Note: the PDK is modified. The flow below ran on IHP SG13G2 with a modified .lib file, in which the cells' delays, pin capacitances and power were randomly rescaled. The results are therefore not those of the original IHP SG13G2. The other PDK files (.lef, .gds, wire RC) are unchanged.

===== src/rtl/i2s_tx_fifo_mc_if.sv =====
// Upstream sample-word channel into i2s_tx_fifo_mc: one frame word (all lines,
// left and right) per transfer.
interface i2s_tx_fifo_mc_if #(
    parameter int WORD_W = 48
);
    // A word transfers on every clock edge where APDATA_VALID_i and APDATA_READY_o
    // are both high; the source holds APSDATA_i stable while valid waits on ready.
    logic [WORD_W-1:0] APSDATA_i;
    logic              APDATA_VALID_i;
    logic              APDATA_READY_o;

    modport master (
        output APSDATA_i,
        output APDATA_VALID_i,
        input  APDATA_READY_o
    );

    modport slave (
        input  APSDATA_i,
        input  APDATA_VALID_i,
        output APDATA_READY_o
    );
endinterface


===== src/rtl/i2s_tx_fifo_mc.sv =====
// FIFO-fed multi-line I2S / left-justified transmitter with a free-running
// frame generator clocked from the audio master clock.
module i2s_tx_fifo_mc #(
    parameter int I2S_DATA_BITS      = 24,
    parameter int I2S_BCKS_PER_FRAME = 64,
    parameter int MCLK_FRAME_DIVIDER = 256,
    parameter int NUM_LINES          = 1,
    parameter int FIFO_DEPTH         = 8
) (
    input  logic                          AMCLK_i,
    input  logic                          reset,
    i2s_tx_fifo_mc_if.slave               ap,
    input  logic                          fmt_lj_i,
    input  logic                          mute_i,
    output logic [$clog2(FIFO_DEPTH):0]   fifo_level_o,
    output logic                          underflow_o,
    output logic                          I2S_BCK,
    output logic                          I2S_WS,
    output logic [NUM_LINES-1:0]          I2S_DATA
);
    localparam int W             = I2S_DATA_BITS;
    localparam int WORD_W        = NUM_LINES * 2 * W;
    localparam int MCLK_DIV_BITS = $clog2(MCLK_FRAME_DIVIDER);
    localparam int D             = MCLK_FRAME_DIVIDER / I2S_BCKS_PER_FRAME;
    localparam int D_BITS        = $clog2(D);
    localparam int SLOT_BITS     = $clog2(I2S_BCKS_PER_FRAME);
    localparam int HALF          = I2S_BCKS_PER_FRAME / 2;
    localparam int PTR_BITS      = $clog2(FIFO_DEPTH);
    localparam int WB            = (W > 1) ? $clog2(W) : 1;

    // Frame counter: free-running, never resynchronised to incoming data.
    logic [MCLK_DIV_BITS-1:0] ctr;
    logic                     load;

    assign load = (ctr == MCLK_DIV_BITS'(MCLK_FRAME_DIVIDER - 1));

    always_ff @(posedge AMCLK_i) begin
        if (reset) begin
            ctr <= '0;
        end else begin
            ctr <= ctr + 1'b1;
        end
    end

    logic [WORD_W-1:0]   mem [FIFO_DEPTH];
    logic [PTR_BITS-1:0] wr_ptr;
    logic [PTR_BITS-1:0] rd_ptr;
    logic [PTR_BITS:0]   level;
    logic                empty;
    logic                full;
    logic                push;
    logic                pop;

    assign empty             = (level == '0);
    assign full              = (level == (PTR_BITS + 1)'(FIFO_DEPTH));
    assign ap.APDATA_READY_o = !reset && !full;
    assign push              = ap.APDATA_VALID_i && ap.APDATA_READY_o;
    // Empty is the registered state, so a word pushed in the load cycle waits a frame.
    assign pop               = load && !empty;
    assign fifo_level_o      = level;
    assign underflow_o       = load && empty && !reset;

    always_ff @(posedge AMCLK_i) begin
        if (push) begin
            mem[wr_ptr] <= ap.APSDATA_i;
        end
    end

    always_ff @(posedge AMCLK_i) begin
        if (reset) begin
            wr_ptr <= '0;
            rd_ptr <= '0;
            level  <= '0;
        end else begin
            if (push) begin
                wr_ptr <= wr_ptr + 1'b1;
            end
            if (pop) begin
                rd_ptr <= rd_ptr + 1'b1;
            end
            case ({push, pop})
                2'b10:   level <= level + 1'b1;
                2'b01:   level <= level - 1'b1;
                default: level <= level;
            endcase
        end
    end

    // Word being transmitted this frame and the format it was latched with.
    logic [WORD_W-1:0] frame_q;
    logic              fmt_q;

    always_ff @(posedge AMCLK_i) begin
        if (reset) begin
            frame_q <= '0;
            fmt_q   <= 1'b0;
        end else if (load) begin
            fmt_q   <= fmt_lj_i;
            frame_q <= (empty || mute_i) ? '0 : mem[rd_ptr];
        end
    end

    logic [SLOT_BITS-1:0] slot;
    logic                 bck_d;
    logic                 ws_d;
    logic [NUM_LINES-1:0] data_d;
    int                   lpos;
    int                   rpos;
    logic                 l_in;
    logic                 r_in;
    logic [WB-1:0]        l_idx;
    logic [WB-1:0]        r_idx;

    assign slot  = ctr[MCLK_DIV_BITS-1:D_BITS];
    assign bck_d = ctr[D_BITS-1];
    assign ws_d  = slot[SLOT_BITS-1] ^ fmt_q;

    // Bit position within each channel; I2S places the MSB one slot late.
    always_comb begin
        lpos  = int'(slot) - (fmt_q ? 0 : 1);
        rpos  = lpos - HALF;
        l_in  = (lpos >= 0) && (lpos < W);
        r_in  = (rpos >= 0) && (rpos < W);
        l_idx = WB'(W - 1 - lpos);
        r_idx = WB'(W - 1 - rpos);
    end

    for (genvar n = 0; n < NUM_LINES; n++) begin : g_line
        logic [W-1:0] left_w;
        logic [W-1:0] right_w;

        assign left_w    = frame_q[2*n*W +: W];
        assign right_w   = frame_q[(2*n+1)*W +: W];
        assign data_d[n] = l_in ? left_w[l_idx] : (r_in ? right_w[r_idx] : 1'b0);
    end

    always_ff @(posedge AMCLK_i) begin
        if (reset) begin
            I2S_BCK  <= 1'b0;
            I2S_WS   <= 1'b0;
            I2S_DATA <= '0;
        end else begin
            I2S_BCK  <= bck_d;
            I2S_WS   <= ws_d;
            I2S_DATA <= data_d;
        end
    end
endmodule


===== src/flat_wrapper.sv =====
// flat-port wrapper written by rule: the top's interface ports become plain ports
module i2s_tx_fifo_mc_flat 
#(
    parameter int I2S_DATA_BITS      = 24,
    parameter int I2S_BCKS_PER_FRAME = 64,
    parameter int MCLK_FRAME_DIVIDER = 256,
    parameter int NUM_LINES          = 1,
    parameter int FIFO_DEPTH         = 8
)
  (AMCLK_i, reset, fmt_lj_i, mute_i, fifo_level_o, underflow_o, I2S_BCK, I2S_WS, I2S_DATA, ap_APSDATA_i, ap_APDATA_VALID_i, ap_APDATA_READY_o);
  i2s_tx_fifo_mc_if #(.WORD_W(48)) ap_i ();
  input  logic AMCLK_i;
  input  logic reset;
  input  logic fmt_lj_i;
  input  logic mute_i;
  output logic [$clog2(FIFO_DEPTH):0] fifo_level_o;
  output logic underflow_o;
  output logic I2S_BCK;
  output logic I2S_WS;
  output logic [NUM_LINES-1:0] I2S_DATA;
  input wire logic [$bits(ap_i.APSDATA_i)-1:0] ap_APSDATA_i;
  input wire logic [$bits(ap_i.APDATA_VALID_i)-1:0] ap_APDATA_VALID_i;
  output wire logic [$bits(ap_i.APDATA_READY_o)-1:0] ap_APDATA_READY_o;
  assign ap_i.APSDATA_i = ap_APSDATA_i;
  assign ap_i.APDATA_VALID_i = ap_APDATA_VALID_i;
  assign ap_APDATA_READY_o = ap_i.APDATA_READY_o;
  i2s_tx_fifo_mc #(.I2S_DATA_BITS(I2S_DATA_BITS), .I2S_BCKS_PER_FRAME(I2S_BCKS_PER_FRAME), .MCLK_FRAME_DIVIDER(MCLK_FRAME_DIVIDER), .NUM_LINES(NUM_LINES), .FIFO_DEPTH(FIFO_DEPTH)) u_core (.AMCLK_i(AMCLK_i), .reset(reset), .ap(ap_i), .fmt_lj_i(fmt_lj_i), .mute_i(mute_i), .fifo_level_o(fifo_level_o), .underflow_o(underflow_o), .I2S_BCK(I2S_BCK), .I2S_WS(I2S_WS), .I2S_DATA(I2S_DATA));
endmodule

===== config.mk =====
export PLATFORM = ihp-sg13g2
export DESIGN_NAME = i2s_tx_fifo_mc_flat
export DESIGN_NICKNAME = d
export VERILOG_FILES = /design/src/rtl/i2s_tx_fifo_mc_if.sv /design/src/rtl/i2s_tx_fifo_mc.sv /design/src/flat_wrapper.sv
export SDC_FILE = /design/constraint.sdc
export NUM_CORES = 1
export LEC_CHECK = 0
export BUFFER_PORTS_ARGS = -buffer_cell sg13g2_buf_2
export CAP_MARGIN = 15
export CORE_ASPECT_RATIO = 1.25
export CORE_MARGIN = 18
export CORE_UTILIZATION = 55
export DETAILED_ROUTE_END_ITERATION = 16
export GPL_TIMING_DRIVEN = 0
export LIB_FILES = /design/modified/sg13g2_stdcell_typ_1p20V_25C.lib
export PLACE_DENSITY_LB_ADDON = 0.05
export SETUP_SLACK_MARGIN = 0.5
export SKIP_LAST_GASP = 1
export SYNTH_ARGS = -nofsm -noshare
export SYNTH_HDL_FRONTEND = slang
export SYNTH_SLANG_ARGS = --single-unit

===== constraint.sdc =====
create_clock -name AMCLK_i -period 1.9 [get_ports AMCLK_i]
set_input_delay 0.19 -clock AMCLK_i [delete_from_list [all_inputs] [get_ports AMCLK_i]]
set_output_delay 0.19 -clock AMCLK_i [all_outputs]
set_load 0.02 [all_outputs]

===== ihp-sg13g2_excerpts/config.mk =====
# Some lines of ihp-sg13g2/config.mk
# A value set with ?= is a default, which the design's own settings replace.
export DONT_USE_CELLS += \
sg13g2_lgcp_1 \
sg13g2_sighold \
sg13g2_slgcp_1 \
sg13g2_dfrbp_2
export MIN_ROUTING_LAYER    ?= Metal2
export MAX_ROUTING_LAYER    ?= Metal5

===== ihp-sg13g2_excerpts/tech.lef =====
# Some lines of ihp-sg13g2/lef/sg13g2_tech.lef
LAYER Metal2
  TYPE ROUTING ;
  DIRECTION VERTICAL ;
  PITCH 0.48 ;
  WIDTH 0.20 ;
END Metal2
LAYER Metal3
  TYPE ROUTING ;
  DIRECTION HORIZONTAL ;
  PITCH 0.42 ;
  WIDTH 0.20 ;
END Metal3
LAYER Metal4
  TYPE ROUTING ;
  DIRECTION VERTICAL ;
  PITCH 0.48 ;
  WIDTH 0.20 ;
END Metal4
LAYER Metal5
  TYPE ROUTING ;
  DIRECTION HORIZONTAL ;
  PITCH 0.42 ;
  WIDTH 0.20 ;
END Metal5
# Some lines of ihp-sg13g2/lef/sg13g2_stdcell.lef
SITE CoreSite
  CLASS CORE ;
  SIZE 0.48 BY 3.78 ;
END CoreSite

===== ihp-sg13g2_excerpts/setRC.tcl =====
# Some lines of ihp-sg13g2/setRC.tcl
# kohm/um and pF/um, for estimates until the routed wires are extracted.
set_layer_rc -layer Metal2 -resistance 2.53519E-03 -capacitance 1.69121E-04
set_layer_rc -layer Metal3 -resistance 1.54329E-03 -capacitance 1.82832E-04
set_layer_rc -layer Metal4 -resistance 6.31424E-04 -capacitance 1.66454E-04
set_layer_rc -layer Metal5 -resistance 6.84051E-04 -capacitance 8.57431E-05
set_wire_rc -signal -resistance 2.07259E-03 -capacitance 1.73072E-04
set_wire_rc -clock -resistance 2.48603E-03 -capacitance 1.44812E-04

===== ihp-sg13g2_excerpts/modified/cells.lib =====
/* modified .lib: these are not the original PDK's values */
/* An excerpt, not the whole library; the values are the modified ones that the flow read. Cells:
   for some kinds of gate, the type with the most instances after synthesis. It also covers part of
   the worst setup path after layout. Some of that path's arcs have their delay table, with only the
   index points near the path's slews and loads. Of an arc's conditions, only those that set its
   delay on the path are kept. Further tables are examples, with their first few index points only.
   Everything else is left out. */
/* /design/modified/sg13g2_stdcell_typ_1p20V_25C.lib (modified) */
library (sg13g2_stdcell_typ_1p20V_25C) {
  delay_model : table_lookup;
  capacitive_load_unit (1,pf);
  leakage_power_unit : "1pW";
  time_unit : "1ns";
  voltage_unit : "1V";
  input_threshold_pct_fall : 50;
  input_threshold_pct_rise : 50;
  nom_voltage : 1.2;
  output_threshold_pct_fall : 50;
  output_threshold_pct_rise : 50;
  slew_lower_threshold_pct_fall : 20;
  slew_lower_threshold_pct_rise : 20;
  slew_upper_threshold_pct_fall : 80;
  slew_upper_threshold_pct_rise : 80;
  power_lut_template (POWER_7x7ds1) {
    variable_1 : input_transition_time;
    variable_2 : total_output_net_capacitance;
  }
  lu_table_template (TIMING_DELAY_7x7ds1) {
    variable_1 : input_net_transition;
    variable_2 : total_output_net_capacitance;
  }
  power_lut_template (passive_POWER_7x1ds1) {
    variable_1 : input_transition_time;
  }
  cell (sg13g2_a21oi_2) {
    area : 14.5152;
    pin (Y) {
      direction : "output";
      function : "!((A1*A2)+B1)";
      max_capacitance : 0.6;
      timing () {
        related_pin : "A1";
        timing_sense : negative_unate;
        timing_type : combinational;
        cell_rise (TIMING_DELAY_7x7ds1) {
          index_1 ("0.0186, 0.0966, 0.174");
          index_2 ("0.001, 0.0468");
          values ( \
            "0.0580573, 0.242787", \
            "0.0915251, 0.286814", \
            "0.109126, 0.323709" \
          );
        }
      }
    }
    pin (A1) {
      direction : "input";
      capacitance : 0.00569678;
    }
    pin (A2) {
      direction : "input";
      capacitance : 0.00595867;
    }
    pin (B1) {
      direction : "input";
      capacitance : 0.00552731;
    }
  }
  cell (sg13g2_a22oi_1) {
    area : 10.8486;
    cell_leakage_power : 58.3233;
    pin (Y) {
      direction : "output";
      function : "!((A1*A2)+(B1*B2))";
      max_capacitance : 0.3;
    }
    pin (A1) {
      direction : "input";
      capacitance : 0.00304154;
    }
    pin (A2) {
      direction : "input";
      capacitance : 0.00303378;
    }
    pin (B1) {
      direction : "input";
      capacitance : 0.00297711;
    }
    pin (B2) {
      direction : "input";
      capacitance : 0.00295508;
    }
  }
  cell (sg13g2_and2_1) {
    area : 9.072;
    cell_leakage_power : 67.4289;
    pin (X) {
      direction : "output";
      function : "(A*B)";
      max_capacitance : 0.3;
      timing () {
        related_pin : "A";
        timing_sense : positive_unate;
        timing_type : combinational;
        cell_rise (TIMING_DELAY_7x7ds1) {
          index_1 ("0.0186, 0.0966, 0.174");
          index_2 ("0.001, 0.0234, 0.039");
          values ( \
            "0.0775681, 0.158046, 0.209178", \
            "0.11523, 0.196847, 0.24789", \
            "0.139945, 0.222528, 0.273836" \
          );
        }
      }
    }
    pin (A) {
      direction : "input";
      capacitance : 0.00269511;
    }
    pin (B) {
      direction : "input";
      capacitance : 0.00268829;
    }
  }
  cell (sg13g2_buf_1) {
    area : 7.2576;
    cell_leakage_power : 57.3648;
    pin (X) {
      direction : "output";
      function : "A";
      max_capacitance : 0.3;
      internal_power () {
        related_pin : "A";
        rise_power (POWER_7x7ds1) {
          index_1 ("0.0186, 0.0966, 0.174");
          index_2 ("0.001, 0.0234");
          values ( \
            "0.00617157, 0.00661437", \
            "0.00587849, 0.00624144", \
            "0.00591952, 0.00618578" \
          );
        }
      }
    }
    pin (A) {
      direction : "input";
      capacitance : 0.00172018;
    }
  }
  cell (sg13g2_buf_8) {
    area : 23.5872;
    pin (X) {
      direction : "output";
      function : "A";
      max_capacitance : 2.4;
      timing () {
        related_pin : "A";
        timing_sense : positive_unate;
        timing_type : combinational;
        cell_rise (TIMING_DELAY_7x7ds1) {
          index_1 ("0.0186, 0.0966");
          index_2 ("0.001, 0.1872, 0.312");
          values ( \
            "0.0743076, 0.171186, 0.229529", \
            "0.124592, 0.223034, 0.281179" \
          );
        }
        cell_fall (TIMING_DELAY_7x7ds1) {
          index_1 ("0.0966, 0.174, 0.3294, 0.6408");
          index_2 ("0.001, 0.1872");
          values ( \
            "0.133263, 0.222045", \
            "0.166166, 0.257826", \
            "0.213696, 0.311857", \
            "0.278788, 0.389536" \
          );
        }
      }
    }
    pin (A) {
      direction : "input";
      capacitance : 0.00650999;
    }
  }
  cell (sg13g2_dfrbpq_1) {
    area : 48.9888;
    cell_leakage_power : 234.837;
    pin (Q) {
      direction : "output";
      function : "IQ";
      max_capacitance : 0.3;
    }
    pin (CLK) {
      direction : "input";
      capacitance : 0.00282507;
      internal_power () {
        rise_power (passive_POWER_7x1ds1) {
          index_1 ("0.0186, 0.0966, 0.174");
          values ( \
            "0.0106049, 0.0102341, 0.0102594" \
          );
        }
      }
    }
    pin (D) {
      direction : "input";
      capacitance : 0.00144801;
    }
    pin (RESET_B) {
      direction : "input";
      capacitance : 0.00518839;
    }
    ff (IQ,IQN) {
      clear : "RESET_B'";
      clocked_on : "CLK";
      next_state : "D";
    }
  }
  cell (sg13g2_dfrbpq_2) {
    area : 50.8032;
    pin (Q) {
      direction : "output";
      function : "IQ";
      max_capacitance : 0.6;
      timing () {
        related_pin : "CLK";
        timing_sense : non_unate;
        timing_type : rising_edge;
        cell_rise (TIMING_DELAY_7x7ds1) {
          index_1 ("0.0186, 0.0966, 0.174");
          index_2 ("0.001, 0.0468, 0.078");
          values ( \
            "0.274666, 0.392362, 0.463799", \
            "0.336246, 0.453927, 0.52531", \
            "0.378373, 0.496028, 0.567343" \
          );
        }
      }
    }
    pin (CLK) {
      direction : "input";
      capacitance : 0.00283464;
    }
    pin (D) {
      direction : "input";
      capacitance : 0.00145175;
    }
    pin (RESET_B) {
      direction : "input";
      capacitance : 0.00523333;
    }
    ff (IQ,IQN) {
      clear : "RESET_B'";
      clocked_on : "CLK";
      next_state : "D";
    }
  }
  cell (sg13g2_inv_1) {
    area : 5.4432;
    cell_leakage_power : 36.5419;
    pin (Y) {
      direction : "output";
      function : "!(A)";
      max_capacitance : 0.3;
      timing () {
        related_pin : "A";
        timing_sense : negative_unate;
        timing_type : combinational;
        cell_rise (TIMING_DELAY_7x7ds1) {
          index_1 ("0.0186, 0.0966");
          index_2 ("0.001, 0.0234, 0.039");
          values ( \
            "0.0230325, 0.0950845, 0.143513", \
            "0.0446134, 0.142664, 0.193023" \
          );
        }
      }
    }
    pin (A) {
      direction : "input";
      capacitance : 0.00246601;
    }
  }
  cell (sg13g2_mux2_1) {
    area : 18.144;
    cell_leakage_power : 105.926;
    pin (X) {
      direction : "output";
      function : "(!S*A0)+(S*A1)";
      max_capacitance : 0.3;
      timing () {
        related_pin : "S";
        timing_sense : negative_unate;
        timing_type : combinational;
        when : "(A0 * !A1)";
        cell_rise (TIMING_DELAY_7x7ds1) {
          index_1 ("0.0186, 0.0966, 0.174");
          index_2 ("0.001, 0.0234, 0.039");
          values ( \
            "0.172187, 0.275358, 0.340446", \
            "0.221806, 0.325131, 0.39024", \
            "0.252664, 0.355951, 0.420941" \
          );
        }
      }
      internal_power () {
        related_pin : "S";
        rise_power (POWER_7x7ds1) {
          index_1 ("0.0186, 0.0966");
          index_2 ("0.001, 0.0234, 0.039");
          values ( \
            "0.00580913, 0.00605272, 0.00607032", \
            "0.00575068, 0.00598191, 0.00601928" \
          );
        }
      }
    }
    pin (A0) {
      direction : "input";
      capacitance : 0.00241908;
    }
    pin (A1) {
      direction : "input";
      capacitance : 0.00250961;
    }
    pin (S) {
      direction : "input";
      capacitance : 0.00439377;
    }
  }
  cell (sg13g2_nand2_1) {
    area : 7.2576;
    cell_leakage_power : 73.121;
    pin (Y) {
      direction : "output";
      function : "!(A*B)";
      max_capacitance : 0.3;
    }
    pin (A) {
      direction : "input";
      capacitance : 0.00323224;
    }
    pin (B) {
      direction : "input";
      capacitance : 0.00333549;
    }
  }
  cell (sg13g2_nand3_1) {
    area : 9.072;
    pin (Y) {
      direction : "output";
      function : "!(A*B*C)";
      max_capacitance : 0.3;
      timing () {
        related_pin : "A";
        timing_sense : negative_unate;
        timing_type : combinational;
        cell_fall (TIMING_DELAY_7x7ds1) {
          index_1 ("0.0966, 0.174, 0.3294");
          index_2 ("0.001, 0.0234");
          values ( \
            "0.0888584, 0.277864", \
            "0.10961, 0.322981", \
            "0.138427, 0.398345" \
          );
        }
      }
    }
    pin (A) {
      direction : "input";
      capacitance : 0.00322534;
    }
    pin (B) {
      direction : "input";
      capacitance : 0.00337063;
    }
    pin (C) {
      direction : "input";
      capacitance : 0.00333667;
    }
  }
  cell (sg13g2_nor2_1) {
    area : 7.2576;
    cell_leakage_power : 58.8757;
    pin (Y) {
      direction : "output";
      function : "!(A+B)";
      max_capacitance : 0.3;
    }
    pin (A) {
      direction : "input";
      capacitance : 0.00276702;
    }
    pin (B) {
      direction : "input";
      capacitance : 0.00265634;
    }
  }
  cell (sg13g2_nor2_2) {
    area : 10.8864;
    pin (Y) {
      direction : "output";
      function : "!(A+B)";
      max_capacitance : 0.3;
      timing () {
        related_pin : "B";
        timing_sense : negative_unate;
        timing_type : combinational;
        cell_rise (TIMING_DELAY_7x7ds1) {
          index_1 ("0.0186, 0.0966");
          index_2 ("0.0234, 0.039, 0.0648");
          values ( \
            "0.114215, 0.166721, 0.252725", \
            "0.153228, 0.206914, 0.29352" \
          );
        }
      }
    }
    pin (A) {
      direction : "input";
      capacitance : 0.00528102;
    }
    pin (B) {
      direction : "input";
      capacitance : 0.00509993;
    }
  }
  cell (sg13g2_o21ai_1) {
    area : 9.072;
    cell_leakage_power : 96.2464;
    pin (Y) {
      direction : "output";
      function : "!((A1+A2)*B1)";
      max_capacitance : 0.3;
      timing () {
        related_pin : "A1";
        timing_sense : negative_unate;
        timing_type : combinational;
        cell_rise (TIMING_DELAY_7x7ds1) {
          index_1 ("0.0186, 0.0966, 0.174");
          index_2 ("0.001, 0.0234, 0.039");
          values ( \
            "0.0929097, 0.310842, 0.460068", \
            "0.132534, 0.355884, 0.505504", \
            "0.158299, 0.394433, 0.544601" \
          );
        }
      }
    }
    pin (A1) {
      direction : "input";
      capacitance : 0.00256238;
    }
    pin (A2) {
      direction : "input";
      capacitance : 0.00253886;
    }
    pin (B1) {
      direction : "input";
      capacitance : 0.00243932;
    }
  }
  cell (sg13g2_or2_1) {
    area : 9.072;
    cell_leakage_power : 74.6817;
    pin (X) {
      direction : "output";
      function : "(A+B)";
      max_capacitance : 0.3;
      timing () {
        related_pin : "A";
        timing_sense : positive_unate;
        timing_type : combinational;
        cell_rise (TIMING_DELAY_7x7ds1) {
          index_1 ("0.0186, 0.0966");
          index_2 ("0.001, 0.0234");
          values ( \
            "0.0563667, 0.122341", \
            "0.0935304, 0.160028" \
          );
        }
      }
    }
    pin (A) {
      direction : "input";
      capacitance : 0.00254281;
    }
    pin (B) {
      direction : "input";
      capacitance : 0.00236603;
    }
  }
  cell (sg13g2_tiehi) {
    area : 7.2576;
    cell_leakage_power : 30.1944;
    pin (L_HI) {
      direction : "output";
      function : "1";
    }
  }
  cell (sg13g2_xnor2_1) {
    area : 14.5152;
    cell_leakage_power : 105.174;
    pin (Y) {
      direction : "output";
      function : "!(A^B)";
      max_capacitance : 0.3;
      timing () {
        related_pin : "A";
        timing_sense : non_unate;
        timing_type : combinational;
        cell_rise (TIMING_DELAY_7x7ds1) {
          index_1 ("0.0186, 0.0966");
          index_2 ("0.001, 0.0234");
          values ( \
            "0.0571159, 0.195736", \
            "0.0860347, 0.229512" \
          );
        }
      }
    }
    pin (A) {
      direction : "input";
      capacitance : 0.00528448;
    }
    pin (B) {
      direction : "input";
      capacitance : 0.00478301;
    }
  }
}

# results with the modified .lib
# Word-level counts from Yosys, hierarchy flattened

Memories as Yosys holds them, arrays and structs flattened. A register that Yosys moved wholly into a read port is not among the register bits.
Index checks and enable logic that the tools add are counted.

$add $sub $neg: 9
Eq/ne operators: 4
Order comparisons: 6
Reductions and logical operators: 13
Bitwise gates (word level): 1
Multiplexer cells: 13

Operators by type and width:

| cell                                                                                 | number |
|---|---|
| 32-bit by 1-bit greater-or-equal comparator with 1-bit output, second input constant | 2 |
| 32-bit by 6-bit less-than comparator with 1-bit output, second input constant        | 2 |
| 48-bit two-way mux                                                                   | 1 |
| 32-bit by 7-bit subtractor with 32-bit output, second input constant                 | 1 |
| 5-bit by 6-bit less-than comparator with 1-bit output, second input constant         | 2 |
| 1-bit binary-select mux with 5-bit select                                            | 2 |
| 5-bit subtractor, first input constant                                               | 2 |
| 8-bit by 1-bit adder with 8-bit output, second input constant                        | 1 |
| 8-bit equality test, second input constant                                           | 1 |
| 4-bit case mux with 2 select lines                                                   | 1 |
| 1-bit logical AND                                                                    | 7 |
| 1-bit two-way mux                                                                    | 7 |
| 6-bit by 1-bit subtractor with 7-bit output                                          | 1 |
| 3-bit by 1-bit adder with 3-bit output, second input constant                        | 2 |
| 3-bit two-way mux                                                                    | 2 |
| 4-bit by 1-bit adder with 4-bit output, second input constant                        | 1 |
| 4-bit equality test, second input constant                                           | 1 |
| 4-bit logical NOT                                                                    | 1 |
| 4-bit by 1-bit subtractor with 4-bit output, second input constant                   | 1 |
| 1-bit logical NOT                                                                    | 3 |
| 2-bit by 1-bit equality test with 1-bit output, second input constant                | 1 |
| 2-bit equality test, second input constant                                           | 1 |
| 2-bit nonzero test                                                                   | 1 |
| 1-bit logical OR                                                                     | 1 |
| 1-bit bitwise XOR                                                                    | 1 |

Bits of input ports: 53
Word-level logic and storage cells: 56
Memories kept: 1
Output and inout bits: 9
Register bits after elaboration: 70
Bits in writable memories: 384

Memories:

| name       | words | bits a word | read ports | clocked after Yosys merged registers in | write ports | RTL line             | RTL |
|---|---|---|---|---|---|---|---|
| u_core.mem | 8     | 48          | 1          | 1                                       | 1           | i2s_tx_fifo_mc.sv:45 | `logic [WORD_W-1:0] mem [FIFO_DEPTH];` |

# Depth between registers and ports, before layout

Depth after elaboration: 8
Depth in mapped cells: 13
Gate-level depth less buffers: 6

# Worst setup path before layout

No wires, ideal clock.

Path kind: register -> register
Start: register u_core.level[0], in the netlist u_core.fifo_level_o[0]
End: memory u_core.mem[5][27]
Required time: 1,699 ps
Arrival: 1,802 ps
Buffers on the path: 5
Clock period less this slack: 2,003 ps
Slack: -103 ps
Setup time: 201 ps
Stages on the path, launching flop included: 11
Cell sequence: dfrbpq_1 -> buf_8 -> nor3_2 -> a21oi_2 -> and2_1 -> buf_4 -> nand4_1 -> buf_1 -> buf_8 -> buf_8 -> mux2_1

Longest elaborated chain between the ends: 6

Ends and longest elaborated chain:

| element                                 | RTL line             | RTL |
|---|---|---|
| from (decl)                             | i2s_tx_fifo_mc.sv:48 | `logic [PTR_BITS:0] level;` |
| from (signal assigned)                  | i2s_tx_fifo_mc.sv:82 | `2'b10: level <= level + 1'b1;` |
| from (signal assigned)                  | i2s_tx_fifo_mc.sv:83 | `2'b01: level <= level - 1'b1;` |
| from (signal assigned)                  | i2s_tx_fifo_mc.sv:84 | `default: level <= level;` |
| 4-bit equality test                     | i2s_tx_fifo_mc.sv:55 | `assign full = (level == (PTR_BITS + 1)'(FIFO_DEPTH));` |
| 1-bit logical NOT                       | i2s_tx_fifo_mc.sv:56 | `assign ap.APDATA_READY_o = !reset && !full;` |
| 1-bit logical AND                       | i2s_tx_fifo_mc.sv:56 |  |
| net ap_APDATA_READY_o                   | flat_wrapper.sv:23   | `output wire logic [$bits(ap_i.APDATA_READY_o)-1:0] ap_APDATA_READY_o;` |
| 1-bit logical AND                       | i2s_tx_fifo_mc.sv:57 | `assign push = ap.APDATA_VALID_i && ap.APDATA_READY_o;` |
| 1-bit two-way mux                       | i2s_tx_fifo_mc.sv:64 | `if (push) begin` |
| 1-bit two-way mux (not written as such) | i2s_tx_fifo_mc.sv:65 | `mem[wr_ptr] <= ap.APSDATA_i;` |
| to (decl)                               | i2s_tx_fifo_mc.sv:45 |  |

The timed path passes the listed nets, and every way through them passes these cells.

# Worst setup path in the final report

Start: register u_core.level[0], in the netlist u_core.fifo_level_o[0]
End: memory u_core.mem[1][5]

Longest elaborated chain between the ends: 6

Ends and longest elaborated chain:

| element                                 | RTL line |
|---|---|
| 4-bit equality test                     | i2s_tx_fifo_mc.sv:55 |
| 1-bit logical NOT                       | i2s_tx_fifo_mc.sv:56 |
| 1-bit logical AND                       | i2s_tx_fifo_mc.sv:56 |
| 1-bit logical AND                       | i2s_tx_fifo_mc.sv:57 |
| 1-bit two-way mux                       | i2s_tx_fifo_mc.sv:64 |
| 1-bit two-way mux (not written as such) | i2s_tx_fifo_mc.sv:65 |

Every way passes these cells.

# Use of the excerpt's cells after synthesis

Cells by type:

| cell                          | number | area of all instances (um2) |
|---|---|---|
| dfrbpq_1                      | 457    | 22,387.9 |
| mux2_1                        | 451    | 8,182.9 |
| buf_1                         | 83     | 602.4 |
| inv_1                         | 55     | 299.4 |
| a22oi_1                       | 51     | 553.3 |
| buf_8                         | 35     | 825.6 |
| nor2_1                        | 31     | 225.0 |
| nand2_1                       | 22     | 159.7 |
| nand3_1                       | 16     | 145.2 |
| o21ai_1                       | 15     | 136.1 |
| xnor2_1                       | 13     | 188.7 |
| and2_1                        | 9      | 81.6 |
| or2_1                         | 2      | 18.1 |
| a21oi_2                       | 1      | 14.5 |
| nor2_2                        | 1      | 10.9 |
| tiehi                         | 1      | 7.3 |
| types not in the excerpt (20) | 224    | 5,519.4 |
| total                         | 1,467  | 39,357.9 |

# Cell delays on the worst setup path of the routed design

With extracted wires. A load is pins plus wire; the timer also models wire resistance, so a delay can differ from the table's value at that load.

Path kind: register -> register
Clock arrival at the launching flip-flop: 0.4064 ns

Arcs:

| cell     | pins   | edges      | input wire delay (ns) | input transition (ns) | fanout | load (pF) | cell delay (ns) | output arrival (ns) |
|---|---|---|---|---|---|---|---|---|
| dfrbpq_2 | CLK->Q | rise->rise | 0.0000                | 0.0337                | 2      | 0.0136    | 0.3189          | 0.7253 |
| buf_8    | A->X   | rise->rise | 0.0002                | 0.0673                | 2      | 0.0133    | 0.1122          | 0.8376 |
| nor3_2   | C->Y   | rise->fall | 0.0002                | 0.0298                | 2      | 0.0145    | 0.0479          | 0.8857 |
| a21oi_2  | A1->Y  | fall->rise | 0.0003                | 0.0442                | 3      | 0.0111    | 0.1106          | 0.9966 |
| buf_1    | A->X   | rise->rise | 0.0000                | 0.1306                | 1      | 0.0072    | 0.1472          | 1.1438 |
| nand2_2  | A->Y   | rise->fall | 0.0001                | 0.0556                | 2      | 0.0176    | 0.0992          | 1.2431 |
| nor2_2   | B->Y   | fall->rise | 0.0006                | 0.0861                | 4      | 0.0253    | 0.1542          | 1.3979 |
| nand3_1  | A->Y   | rise->fall | 0.0002                | 0.1455                | 1      | 0.0162    | 0.2409          | 1.6391 |
| buf_8    | A->X   | fall->fall | 0.0003                | 0.2144                | 3      | 0.0523    | 0.2035          | 1.8429 |
| buf_16   | A->X   | fall->fall | 0.0020                | 0.0545                | 3      | 0.0570    | 0.1198          | 1.9647 |
| buf_16   | A->X   | fall->fall | 0.0011                | 0.0360                | 3      | 0.0573    | 0.1081          | 2.0739 |
| buf_16   | A->X   | fall->fall | 0.0002                | 0.0353                | 1      | 0.0228    | 0.0996          | 2.1737 |
| buf_16   | A->X   | fall->fall | 0.0007                | 0.0276                | 2      | 0.0226    | 0.0947          | 2.2691 |
| mux2_1   | S->X   | fall->rise | 0.0009                | 0.0272                | 1      | 0.0121    | 0.2286          | 2.4986 |

Arrival: 2.4988 ns
Required time: 2.0776 ns
Slack: -0.4211 ns

# results with the modified .lib
==> impl_metrics.yaml <==
outcome:
  outcome: "finished with violations"
  violations: "max-fanout violations, negative setup slack"
floorplan:
  ios: 62
  rows: 78
  n_tap_cell: 0
  chipHeight_um: 335
  die_w_um: 275
  core-area_mm2: 0.0703
  start_util_pct: 56.0
  die-area_mm2: 0.0922
grt:
  grt_max_degree: 17
  antenna_found_initial: 0
  grt_pass1_vias: 14500
  grt_pass1_wl_um: 114000
  grt.total_usage_pct: 10.8
  overflow: 0
timing:
  tns_ns: -98.70
  finalCritPeriodShare_pct: 122
  hold_viol: 0
  fin_ws_ns: -0.421
  worst_pin_slew_ns: 0.407
  fmax_ghz: 0.431
  post-route-min-period_ns: 2.32
  rsz0062_at_grt: "true"
  setup_viol: 444
  clock_skew_ns: 0.0176
  relSlewSlack_pct: 83.8
  fanout_violations: 1
  maxSlewViolCount: 0
min_path:
  hp-start: "fmt_lj_i"
  hold_path.class: "primary input to flip-flop"
  holdPathEnd: "u_core.fmt_q"
  min_path_cells: 3
worst_setup_path:
  crit_family: "buffers and inverters"
  cp_cell_sequence: "buf_8, nor3_2, a21oi_2, buf_1, nand2_2, nor2_2, nand3_1, buf_8, buf_16, buf_16, buf_16, buf_16, mux2_1"
  cpMostUsedCell: "buf_16"
  cp.required_ns: 2.08
  reg2reg_to: "u_core.mem[1][5]"
  worstSetupStartpointType: "flip-flop"
  crit_type: "flip-flop to flip-flop"
  slowest_stage: "dfrbpq_2"
  r2r_slack_ns: -0.42
  endpoint_kind: "flip-flop"
  rr_worst_depth: 13
  cp.arrival_ns: 2.50
  path_buf_inv: 7
  cp_slowest_stage_delay_ns: 0.32
  r2r_start: "u_core.fifo_level_o[0]"
  critPathMaxFanout: 4
  path_depth: 13
synth:
  syn_area_per_cell_um2: 26.8
  synth_area_leaders: "dfrbpq_1 57%, mux2_1 21%, mux4_1 9.8%"
  yosys.area.top_type: "dfrbpq_1"
  synth_flop_cell: "dfrbpq_1"
  yosys_warnings: 1
  syn_inst: 1467
  ys_seq_elements: 457
  ys_top_cells_by_count: "457 x dfrbpq_1, 451 x mux2_1, 101 x mux4_1, 83 x buf_1, 55 x inv_1"
  yosys.cell_count.top_type: "dfrbpq_1"
  yosysTopAreaCellShare_pct: 56.9
  ys_seq_area_share_pct: 56.9
  synth_cell_types: 36
  syn_area_mm2: 0.0394
placed_design:
  dp.cells: 2024
  numPortBuffers: 12
  gp_congestion: 0.470
  dp_hpwl_um: 53200
clock_network:
  insertion_delay_ns: 0.41
  cts_sinks: 457
  cts_buffer_depth: 3
  htreeDepth: 4
  cts-hold-fix-buffers: 0
  cts_inserted_buffers: 75
  cts_tree: "done"
  clk_pin_slew_ns: 0.03
  root_buffer: "buf_16"
job:
  drv_cap: 0
drt:
  wl_metal3_um: 31700
  metal4_length_um: 3960
  final_antenna_net_count: 0
  wirelength_metal2_um: 48700
  viasPerCell: 6.24
  drt_first_pass_iters: 5
  routedWlPerCell_um: 37.1
  vias: 14200
  routed_wl_um: 84400
  drt_iter0_drc: 820
  drc_errors: 0
power_and_ir_drop:
  irDropWorstVdd_uv: 7900
  power.share.clock_pct: 38.0
  seq_power_share_pct: 55.7
  combinationalPowerShare_pct: 6.3
  switchingPower_mw: 3.81
  internal_power_mw: 21.2
  p_leak_nw: 795
  p_sw_share_pct: 15.2
  power_density_mw_per_mm2: 456
finish:
  final_cells: 2277
  nets: 2324
  syn_to_final_growth_pct: 39.7
  postLayoutCoreUtil_pct: 78.2
  diodes: 0
  layout-drive-gt1-share_pct: 18.5
  num-fill-cells: 2278
-- worst min-delay path, delay by kind of cell --
kind / cells / cell delay, ns
AND/OR/NAND/NOR: 1 / 0.06
buffers and inverters: 1 / 0.09
AO/OA/AOI/OAI: 1 / 0.09
-- worst max-delay path by stage --
| stage | from | to |
|---|---|---|
| after floorplan | u_core.ctr[1] | u_core.frame_q[30] |
| after global placement | flip-flop | u_core.frame_q[38] |
| after detailed placement | flip-flop | u_core.frame_q[41] |
| after CTS | u_core.ctr[3] | u_core.frame_q[42] |
| after global routing | u_core.fifo_level_o[0] | u_core.mem[1][37] |
| final | u_core.fifo_level_o[0] | u_core.mem[1][5] |
-- per-layer routing --
| metal | vias up | global-route usage [%] | part of all wire (%) |
|---|---|---|---|
| Metal5 | - | 0 | 0.0012 |
| Metal4 | 2 | 0.232 | 4.7 |
| Metal3 | 486 | 15.6 | 38 |
| Metal2 | 6779 | 28.8 | 58 |
| Metal1 | 6945 | - | - |
-- stage by stage --
step	instance area [um2]	total power, mW	hold WS, ns	worst slack [ns]
final	55000	25.1	0.114	-0.421
after global routing	55000	25.6	0.0722	-0.545
after CTS	52300	24.9	0.0472	-0.308
after detailed placement	43900	15.3	0.487	-1.37
after global placement	43300	15.2	0.468	-0.511
after floorplan	43200	14.9	0.359	-0.0148
-- cells by family (layout without fill, tap and decap cells) --
logic type                after synthesis  in the layout  synth area share, %
muxes                                 552            552                 30.6
DFF                                   457            457                 56.9
buffers and inverters                 225            579                 6.59
and+or+nand+nor                       123            123                 2.81
AOI/OAI and AO/OA                      91             91                 2.47
xor gates and xnor gates               18             18                0.664
other                                   1            457               0.0184
-- layout by cell type (no fill, tap or decap), types with 3 or more instances in the layout --
| cell type | netlist | routed |
|---|---|---|
| a221oi_1 | 6 | 6 |
| dfrbpq_2 | 0 | 4 |
| a21oi_1 | 13 | 11 |
| nor2_2 | 1 | 6 |
| and2_1 | 9 | 8 |
| dfrbpq_1 | 457 | 453 |
| o21ai_1 | 15 | 15 |
| nor2_1 | 31 | 26 |
| xnor2_1 | 13 | 13 |
| nand2_1 | 22 | 18 |
| nand2b_1 | 11 | 11 |
| a22oi_1 | 51 | 51 |
| inv_1 | 55 | 54 |
| tiehi | 1 | 457 |
| xor2_1 | 5 | 5 |
| nor4_1 | 5 | 3 |
| mux2_1 | 451 | 449 |
| mux4_1 | 101 | 101 |
| nand3b_1 | 3 | 3 |
| nor4_2 | 1 | 3 |
| nand4_1 | 4 | 4 |
| a21o_1 | 5 | 5 |
| nand2_2 | 4 | 8 |
| buf_1 | 83 | 134 |
| nand3_1 | 16 | 16 |
| buf_8 | 35 | 94 |
| buf_4 | 19 | 20 |
| a21oi_2 | 1 | 3 |
| nor3_2 | 2 | 3 |
| buf_16 | 8 | 235 |
| buf_2 | 25 | 40 |
| nor2b_1 | 5 | 5 |
-- flip-flops by register name (all words and copies together) (netlist names), named ones only --
name	cells
u_core.mem	384
u_core.frame_q	48
u_core.ctr	8
u_core.fifo_level_o	4
u_core.rd_ptr	3
u_core.wr_ptr	3
u_core.I2S_BCK	1
u_core.I2S_DATA	1
u_core.I2S_WS	1
u_core.fmt_q	1
-- what timing repair did --
item                                    4_1_cts  5_1_grt
pin swaps                                    38       32
endpoints found under the setup margin      452      454
setup buffers                               120       50
gates resized for setup                     413      196
-- power groups by stage --
stage / logic, mW / clock network [mW] / registers, mW
floorplan: 0.979 / 0 / 14.0
global placement: 1.20 / 0 / 14.0
detailed placement: 1.25 / 0 / 14.1
CTS: 1.43 / 9.49 / 13.9
global route: 1.70 / 9.92 / 14.0
finish: 1.57 / 9.52 / 14.0
-- final cells by class --
type | count | area [um2] | area share (%)
Multi-Input combinational cell | 784 | 14400 | 26.3
Inverter | 55 | 301 | 0.548
Sequential cell | 457 | 22400 | 40.7
Clock buffer | 82 | 3690 | 6.71
Tie cell | 457 | 3320 | 6.03
Clock inverter | 1 | 18.1 | 0.0330
Buffer | 170 | 3640 | 6.63
Timing Repair Buffer | 271 | 7170 | 13.0
No activity file was read; power rests on OpenSTA's default activity.
